[config.mk]
export PLATFORM = ihp-sg13g2
export DESIGN_NAME = com_flat
export DESIGN_NICKNAME = d
export VERILOG_FILES = /design/src/rtl/com_if.sv /design/src/rtl/com.sv /design/src/flat_wrapper.sv
export SDC_FILE = /design/constraint.sdc
export NUM_CORES = 1
export LEC_CHECK = 0
export BUFFER_PORTS_ARGS = -buffer_cell sg13g2_buf_2
export CAP_MARGIN = 25
export CELL_PAD_IN_SITES_DETAIL_PLACEMENT = 1
export CELL_PAD_IN_SITES_GLOBAL_PLACEMENT = 1
export CORE_AREA = 20 20 83 86
export CTS_BUF_LIST = sg13g2_buf_2 sg13g2_buf_4 sg13g2_buf_8
export CTS_CLUSTER_SIZE = 6
export DETAILED_ROUTE_END_ITERATION = 10
export DIE_AREA = 0 0 103 106
export HOLD_SLACK_MARGIN = 0.1
export PLACE_DENSITY = 0.3
export SLEW_MARGIN = 25
export SYNTH_ARGS = -nofsm -noshare
export SYNTH_HDL_FRONTEND = slang
export SYNTH_SLANG_ARGS = --single-unit
[constraint.sdc]
create_clock -name clk -period 0.8 [get_ports clk]
set_clock_uncertainty 0.2 [all_clocks]
set_input_delay 0.08 -clock clk [delete_from_list [all_inputs] [get_ports clk]]
set_output_delay 0.08 -clock clk [all_outputs]
set_load 0.02 [all_outputs]
[src/rtl/com_if.sv]
// Bus bundle for the 1-bit comparator "com": operands, clear and the registered results.
// Optional feature macro: COM_MISMATCH_CNT_EN adds the mismatch_cnt signal.
interface com_if #(
  parameter int CNT_W = 8
);

  // Legal counter widths are 2..16. Anything else stops elaboration here.
  if (CNT_W < 2 || CNT_W > 16) begin : g_bad_cnt_w
    $error("com_if: CNT_W must be in 2..16");
  end

  logic a;
  logic b;
  logic clr;
  logic c;
  logic gt;
  logic lt;
  logic mismatch_seen;
`ifdef COM_MISMATCH_CNT_EN
  logic [CNT_W-1:0] mismatch_cnt;
`endif

  // The stimulus side drives the operands and the clear, and observes the results.
  modport master (
    output a, b, clr,
    input  c, gt, lt, mismatch_seen
`ifdef COM_MISMATCH_CNT_EN
    , input mismatch_cnt
`endif
  );

  // The comparator itself receives the operands and the clear, and drives the results.
  modport slave (
    input  a, b, clr,
    output c, gt, lt, mismatch_seen
`ifdef COM_MISMATCH_CNT_EN
    , output mismatch_cnt
`endif
  );

endinterface

[src/rtl/com.sv]
// com: registered 1-bit magnitude comparator with a sticky mismatch flag.
// Optional feature macro: COM_MISMATCH_CNT_EN adds a saturating mismatch counter.
// rst_n is synchronous and active-low. No output has a combinational path from rst_n.
module com #(
  parameter int CNT_W = 8
) (
  input  logic  clk,
  input  logic  rst_n,
  com_if.slave  bus
);

  // Legal counter widths are 2..16. Anything else stops elaboration here.
  if (CNT_W < 2 || CNT_W > 16) begin : g_bad_cnt_w
    $error("com: CNT_W must be in 2..16");
  end

  logic c_q;
  logic gt_q;
  logic lt_q;
  logic seen_q;
  logic mismatch;

  assign mismatch = bus.a ^ bus.b;

  // Compare result register. The reset value reads as "equal" so that exactly one flag is high.
  // clr has no effect on this register.
  always_ff @(posedge clk) begin
    if (!rst_n) begin
      c_q  <= 1'b1;
      gt_q <= 1'b0;
      lt_q <= 1'b0;
    end else begin
      c_q  <= ~mismatch;
      gt_q <= bus.a & ~bus.b;
      lt_q <= ~bus.a & bus.b;
    end
  end

  // Sticky mismatch flag. When clr arrives on the same edge as a mismatch, clr wins.
  always_ff @(posedge clk) begin
    if (!rst_n) begin
      seen_q <= 1'b0;
    end else if (bus.clr) begin
      seen_q <= 1'b0;
    end else if (mismatch) begin
      seen_q <= 1'b1;
    end
  end

  assign bus.c             = c_q;
  assign bus.gt            = gt_q;
  assign bus.lt            = lt_q;
  assign bus.mismatch_seen = seen_q;

`ifdef COM_MISMATCH_CNT_EN
  logic [CNT_W-1:0] cnt_q;
  logic             cnt_full;

  assign cnt_full = &cnt_q;

  // Mismatch counter. It saturates at all-ones instead of wrapping, and clr has priority over counting.
  always_ff @(posedge clk) begin
    if (!rst_n) begin
      cnt_q <= '0;
    end else if (bus.clr) begin
      cnt_q <= '0;
    end else if (mismatch && !cnt_full) begin
      cnt_q <= cnt_q + 1'b1;
    end
  end

  assign bus.mismatch_cnt = cnt_q;
`endif

endmodule

[src/flat_wrapper.sv]
// flat-port wrapper written by rule: the top's interface ports become plain ports
module com_flat 
#(
  parameter int CNT_W = 8
)
  (clk, rst_n, bus_a, bus_b, bus_clr, bus_c, bus_gt, bus_lt, bus_mismatch_seen);
  com_if #(.CNT_W(CNT_W)) bus_i ();
  input  logic clk;
  input  logic rst_n;
  input wire logic [$bits(bus_i.a)-1:0] bus_a;
  input wire logic [$bits(bus_i.b)-1:0] bus_b;
  input wire logic [$bits(bus_i.clr)-1:0] bus_clr;
  output wire logic [$bits(bus_i.c)-1:0] bus_c;
  output wire logic [$bits(bus_i.gt)-1:0] bus_gt;
  output wire logic [$bits(bus_i.lt)-1:0] bus_lt;
  output wire logic [$bits(bus_i.mismatch_seen)-1:0] bus_mismatch_seen;
  assign bus_i.a = bus_a;
  assign bus_i.b = bus_b;
  assign bus_i.clr = bus_clr;
  assign bus_c = bus_i.c;
  assign bus_gt = bus_i.gt;
  assign bus_lt = bus_i.lt;
  assign bus_mismatch_seen = bus_i.mismatch_seen;
  com #(.CNT_W(CNT_W)) u_core (.clk(clk), .rst_n(rst_n), .bus(bus_i));
endmodule
==> results of run 1 <==
-- cell type report --
class	instances	area [sq um]	share of cell area (%)
sequential	4	196	48.4
timing repair buffer	8	72.6	17.9
multi-input combinational	8	74.4	18.4
tie	4	29.0	7.17
clock buffer	3	27.2	6.73
inverter	1	5.44	1.35
-- worst max-delay path by stage --
stage,cells after the start,from,slack [ns],endpoint
final,1,u_core.bus.mismatch_seen,0.1,bus_mismatch_seen
after global routing,1,u_core.bus.mismatch_seen,0.07,bus_mismatch_seen
after CTS,1,u_core.bus.mismatch_seen,0.08,bus_mismatch_seen
after detailed placement,3,bus_a,0.12,u_core.bus.c
after global placement,3,bus_a,0.14,u_core.bus.c
after floorplan,2,u_core.bus.mismatch_seen,0.16,u_core.bus.mismatch_seen
-- power by group through the flow --
stage / clock, uW / combinational [uW] / sequential, uW
2_1_floorplan: 0 / 11.6 / 289
3_3_place_gp: 0 / 35.9 / 283
3_5_place_dp: 0 / 37.8 / 283
4_1_cts: 130 / 38.1 / 281
5_1_grt: 138 / 42.2 / 281
6_report: 125 / 37.0 / 281
-- repair_timing --
| action | in CTS | in global routing |
|---|---|---|
| resized for setup | 0 | 0 |
| endpoints found under the hold margin | 4 | 4 |
| endpoints found under the setup margin | 0 | 0 |
-- logic make-up (layout without fill, tap and decap cells) --
kind of cell	Yosys count	in the layout	share of synthesized area [%]
XOR/XNOR	1	1	5.13
other	1	4	2.56
buffers and inverters	1	12	1.92
AO/OA/AOI/OAI	1	1	3.21
AND/OR/NAND/NOR	6	6	17.9
flip-flops	4	4	69.2
-- cells in the mapped netlist --
cell / n / area, sq um
dfrbpq_1: 4 / 196
nand2b_1: 2 / 18.1
a21oi_1: 1 / 9.07
and2_1: 1 / 9.07
inv_1: 1 / 5.44
nand2_1: 1 / 7.26
nor2_1: 1 / 7.26
nor2b_1: 1 / 9.07
tiehi: 1 / 7.26
xnor2_1: 1 / 14.5
-- layer usage --
metal | global-route usage [%] | wire length, um | share of wire, %
Metal2 | 1.70 | 219 | 32
Metal3 | 2.50 | 458 | 68
Metal4 | 0 | 0 | 0
Metal5 | 0 | 0 | 0
-- stage by stage --
stage / power [uW] / setup WS [ns] / hold slack (ns) / std cells / instance area (sq um)
floorplan: 301 / 0.165 / -0.0641 / 17 / 305
global placement: 319 / 0.141 / 0.0221 / 25 / 377
detailed placement: 321 / 0.118 / 0.0312 / 25 / 377
CTS: 449 / 0.0837 / -0.113 / 28 / 405
global route: 461 / 0.0729 / -0.108 / 28 / 405
finish: 442 / 0.0999 / -0.113 / 28 / 405
-- flip-flops by register name (all words and copies together), names as in the netlist --
register and count:
u_core.bus.lt 1, u_core.bus.mismatch_seen 1, u_core.bus.c 1, u_core.bus.gt 1
==> results.md, run 1 <==
- Fmax: ~1400 MHz
- Flop2flop setup slack: about 0.21 ns
- Slew margin rel.: a little over nine tenths
- Num Clock Sinks: 4
- Vias per inst: about 4.4
- Worst EP arrival: about 0.42 ns
- Max-fanout violation count: 0
- Failing checks: hold timing
- Slowest stage cell, crit path: dfrbpq_1
- Peak supply drop: roughly 1.6 mV
- Max Transition Viols Final: 0
- Die Wd: ~100 um
- Number of port buffers: 8
- Initial Util: between 7 and 8%
- Drt wl/cell: between 20 and 25 um
- Most frequent cells in the layout: buf_2 (11), dfrbpq_1 (4), tiehi (4), nand2b_1 (2)
- CP delay by family, top: flip-flops
- Post-layout utilization of the core: a little over a tenth
- Register area share after synthesis: 69.2%
- Post-Route WL: 678 um
- Power per cell area: between 1000 and 1500 mW/mm^2
- CTS Buffer Depth: 2
- Critical path class: reg2out
- First-pass DRT Iterations: 3
- Worst r2r path cells: 2
- Combinational share of power: between 8 and 9%
- Clock tree root buffer cell: buf_2
- Die area: ~0.011 sq mm
- Hold Crit Endpoint: u_core.bus.lt
- DRT iter0 DRCs: 9
- Sw Share: between 15 and 20%
- Clock share of power: about 28%
- Worst skew pair latency: between 0.1 and 0.15 ns
- Status: complete, but fails checks
- Chip height: roughly 110 um
- HP Class: in2reg
- First-pass GRT wire length: between 1000 and 1500 um
- Largest net degree at the start of global routing: 5
- # IOs: 9
- Reg-to-reg endpoint: u_core.bus.mismatch_seen
- Drt drc: 0
- TNS Setup: 0 ns
- Final min period: 0.700 ns
- Placer Congestion: about 0.52
- P&R area growth vs syn: 42.9%
- Crit path max fanout: 2
- Avg Synthesized Cell Area: 20.2 sq um
- Most common library cell in the layout ignoring fill and taps: buf_2
- Register bit total from synthesis: 4
- CTS H-tree lvls: 1
- Worst-Margin Slew: ~0.09 ns
- Ys Warns: 1
- Worst hold path cell count: 2
- Tap cells: 0
- Cell area after synthesis: around 280 sq um
- Leakage power total: approximately 0.21 uW
- WHS: -0.113 ns
- Fillers: about 300
- Switch Pwr: 72.9 uW
- Antenna diodes: 0
- Buf+Inv Stages, Crit Path: 1
- Tot GR Track Use: between 1 and 1.5%
- TritonCTS Buffers: 3
- Max Cap Viol: 0
- Grt total ovfl: 0
- Nets@finish: 35
- Vias: about 120
- Hold Startpoint: bus_a
- Final Hold Viols: 4
- Startpoint class of the critical path: flop
- Final setup viols: 0
- Share of cells above drive strength 1: between 30% and 40%
- Rows: 16
- Int Pwr: between 300 and 400 uW
- Number of global-route vias before repair: 164
- Clk slew on worst S/H paths: 0.03 ns
- ANT nets after route: 0
- RSZ-0062 raised after global routing: false
- Core Area: ~0.0038 sq mm
- R2R Path Start: u_core.bus.mismatch_seen
- Post CTS Setup Buffer Count: 0
- Worst path max stage delay: between 0.15 and 0.2 ns
- Synth Instances: 14
- Reg power frac: 63.5%
- Number of unique standard cell types used by synthesis: 10
- Worst setup EP type: primary output
- Antenna violations before repair: 0
- Critical Path, Cell by Cell: buf_2
- Crit share post-route: 87.5%
- CP Data Required Time: approximately 0.52 ns
- CTS tree: done
Note: power is estimated with default switching activity, not from simulation.
==> inputs of run 2 (changes only) <==
--- a/config.mk
+++ b/config.mk
@@ -10,7 +10,7 @@
 export CELL_PAD_IN_SITES_DETAIL_PLACEMENT = 1
 export CELL_PAD_IN_SITES_GLOBAL_PLACEMENT = 1
 export CORE_AREA = 20 20 83 86
-export CTS_BUF_LIST = sg13g2_buf_2 sg13g2_buf_4 sg13g2_buf_8
+export CTS_BUF_LIST = sg13g2_buf_8 sg13g2_buf_16
 export CTS_CLUSTER_SIZE = 6
 export DETAILED_ROUTE_END_ITERATION = 10
 export DIE_AREA = 0 0 103 106
==> run 2 against run 1 <==
Effect of this change:
- the flow still finishes with violations (hold timing)
- critical endpoint unchanged
- highest routed layer unchanged
- critical path depth did not move
- clock-buffer cell count did not move
- non-clock buffer count did not move
- largest power group is now the clock network
- via count rose by 0.82%
- first-iteration DRC count did not move
==> results.md, run 2 (synthesized netlist as in run 1, its figures left out) <==
- Status: complete, but fails checks
- Failing checks: hold timing
- Post CTS Setup Buffer Count: 0 (unchanged)
- Final cell count without fillers: 28 (unchanged)
- Design Power: 666 uW (+50%)
- TNS Setup: 0 ns (unchanged)
- Tap cells: 0 (unchanged)
- Max Transition Viols Final: 0 (unchanged)
- Startpoint class of the critical path: flop
- Final min period: 0.674 ns (-0.0258 ns)
- CP delay by family, top: flip-flops
- Slowest stage cell, crit path: dfrbpq_1
- HP Class: in2reg
- Die area: 0.0109 sq mm (unchanged)
- CP Data Required Time: 0.52 ns (about the same)
- WL Metal4: 0 um (unchanged)
- Largest net degree at the start of global routing: 5 (unchanged)
- Chip height: 106 um (unchanged)
- WHS: -0.0926 ns (+0.0205 ns)
- Fillers: 296 (-0.67%)
- RSZ-0062 raised after global routing: false
- Flop2flop setup slack: 0.21 ns (about the same)
- Placer Congestion: 0.522 (unchanged)
- Worst EP arrival: 0.39 ns (-0.03 ns)
- Number of port buffers: 8 (unchanged)
- Critical path class: reg2out
- Share of cells above drive strength 1: 39.3% (unchanged)
- P&R area growth vs syn: 58.3%
- ANT nets after route: 0 (unchanged)
- Critical Path, Cell by Cell: buf_2
- Rows: 16 (unchanged)
- Fmax: 1480 MHz (+3.8%)
- Antenna diodes: 0 (unchanged)
- Peak supply drop: 1.62 mV (+1.4%)
- Final Hold Viols: 4 (unchanged)
- # resized after CTS: 0 (unchanged)
- Most common library cell in the layout ignoring fill and taps: buf_2
- Tot GR Track Use: 1.11% (+0.019 points)
- Post-Route WL: 684 um (+0.88%)
- CTS Buffer Depth: 2 (unchanged)
- Vias per inst: 4.39 (+0.82%)
- Worst skew pair latency: 0.12 ns (-0.02 ns)
- Worst-Margin Slew: 0.0904 ns (unchanged)
- Crit path max fanout: 2 (unchanged)
- Drt wl/cell: 24.4 um (+0.88%)
- Core Area: 0.00377 sq mm (unchanged)
- Number of stages on the worst setup path: 1 (unchanged)
- Clk slew on worst S/H paths: 0.02 ns (about the same)
- Leakage power total: 0.208 uW (-0.40%)
- TritonCTS Buffers: 3 (unchanged)
- Worst path max stage delay: 0.18 ns (about the same)
- Metal2 wire length: 228 um (+4.1%)
- Max-fanout violation count: 0 (unchanged)
- Nets@finish: 35 (unchanged)
- CTS H-tree lvls: 1 (unchanged)
- Drt drc: 0 (unchanged)
- Vias: 123 (+0.82%)
- Clock tree root buffer cell: buf_8
- Final setup viols: 0 (unchanged)
- Worst r2r path cells: 2 (unchanged)
- Slew margin rel.: 96.4% (unchanged)
- Initial Util: 7.50% (unchanged)
- Die Wd: 103 um (unchanged)
- Worst setup EP type: primary output
- First-pass DRT Iterations: 3 (unchanged)
- Most frequent cells in the layout: buf_2 (8), dfrbpq_1 (4), tiehi (4), buf_8 (3), nand2b_1 (2)
- # IOs: 9 (unchanged)
- Num Clock Sinks: 4 (unchanged)
- Worst hold path cell count: 2 (unchanged)
- Grt total ovfl: 0 (unchanged)
- Crit share post-route: 84.3% (-3.2 points)
- First-pass GRT wire length: 1070 um (+1.3%)
- Number of global-route vias before repair: 164 (unchanged)
- PnR worst setup slack: 0.126 ns (+0.0258 ns)
- DRT iter0 DRCs: 9 (unchanged)
- Max Cap Viol: 0 (unchanged)
- DP Cell Count: 25 (unchanged)
- Antenna violations before repair: 0 (unchanged)
- Dpl ws: 0.118 ns (unchanged)
- Buf+Inv Stages, Crit Path: 1 (unchanged)
- CTS tree: done
- Power per cell area: 1480 mW/mm^2 (+36%)
- Metal3 routed WL: 455 um (-0.66%)
-- run 2: path summary, 6_finish.rpt --
kind                                 start                       end
hold reg to reg   u_core.bus.mismatch_seen  u_core.bus.mismatch_seen
setup / recovery  u_core.bus.mismatch_seen         bus_mismatch_seen
setup reg to reg  u_core.bus.mismatch_seen  u_core.bus.mismatch_seen
hold / removal                       bus_a             u_core.bus.lt
-- run 2: through the flow --
step	cell area, sq um	utilization [%]
2_1_floorplan	305	-
3_5_place_dp	377	10.0
5_1_grt	448	11.9
3_3_place_gp	377	10.0
4_1_cts	448	11.9
6_report	448	11.9
-- run 2: cell type report --
type                       count  area, sq um  share of cell area, %
inverter                       1         5.44                   1.21
sequential                     4          196                   43.7
timing repair buffer           8         72.6                   16.2
tie                            4         29.0                   6.48
multi-input combinational      8         74.4                   16.6
clock buffer                   3         70.8                   15.8
-- run 2: where the power goes --
part | switching (uW) | total, uW | internal (uW)
logic | 20.0 | 37.3 | 17.3
registers | 1.95 | 282 | 280
clock network | 72.3 | 347 | 274
-- run 2: metal layers --
| metal | GRT usage (%) | up-vias | share of wire, % |
|---|---|---|---|
| Metal5 | 0 | - | 0 |
| Metal3 | 2.50 | 0 | 67 |
| Metal2 | 1.79 | 53 | 33 |
| Metal4 | 0 | 0 | 0 |
| Metal1 | - | 70 | - |
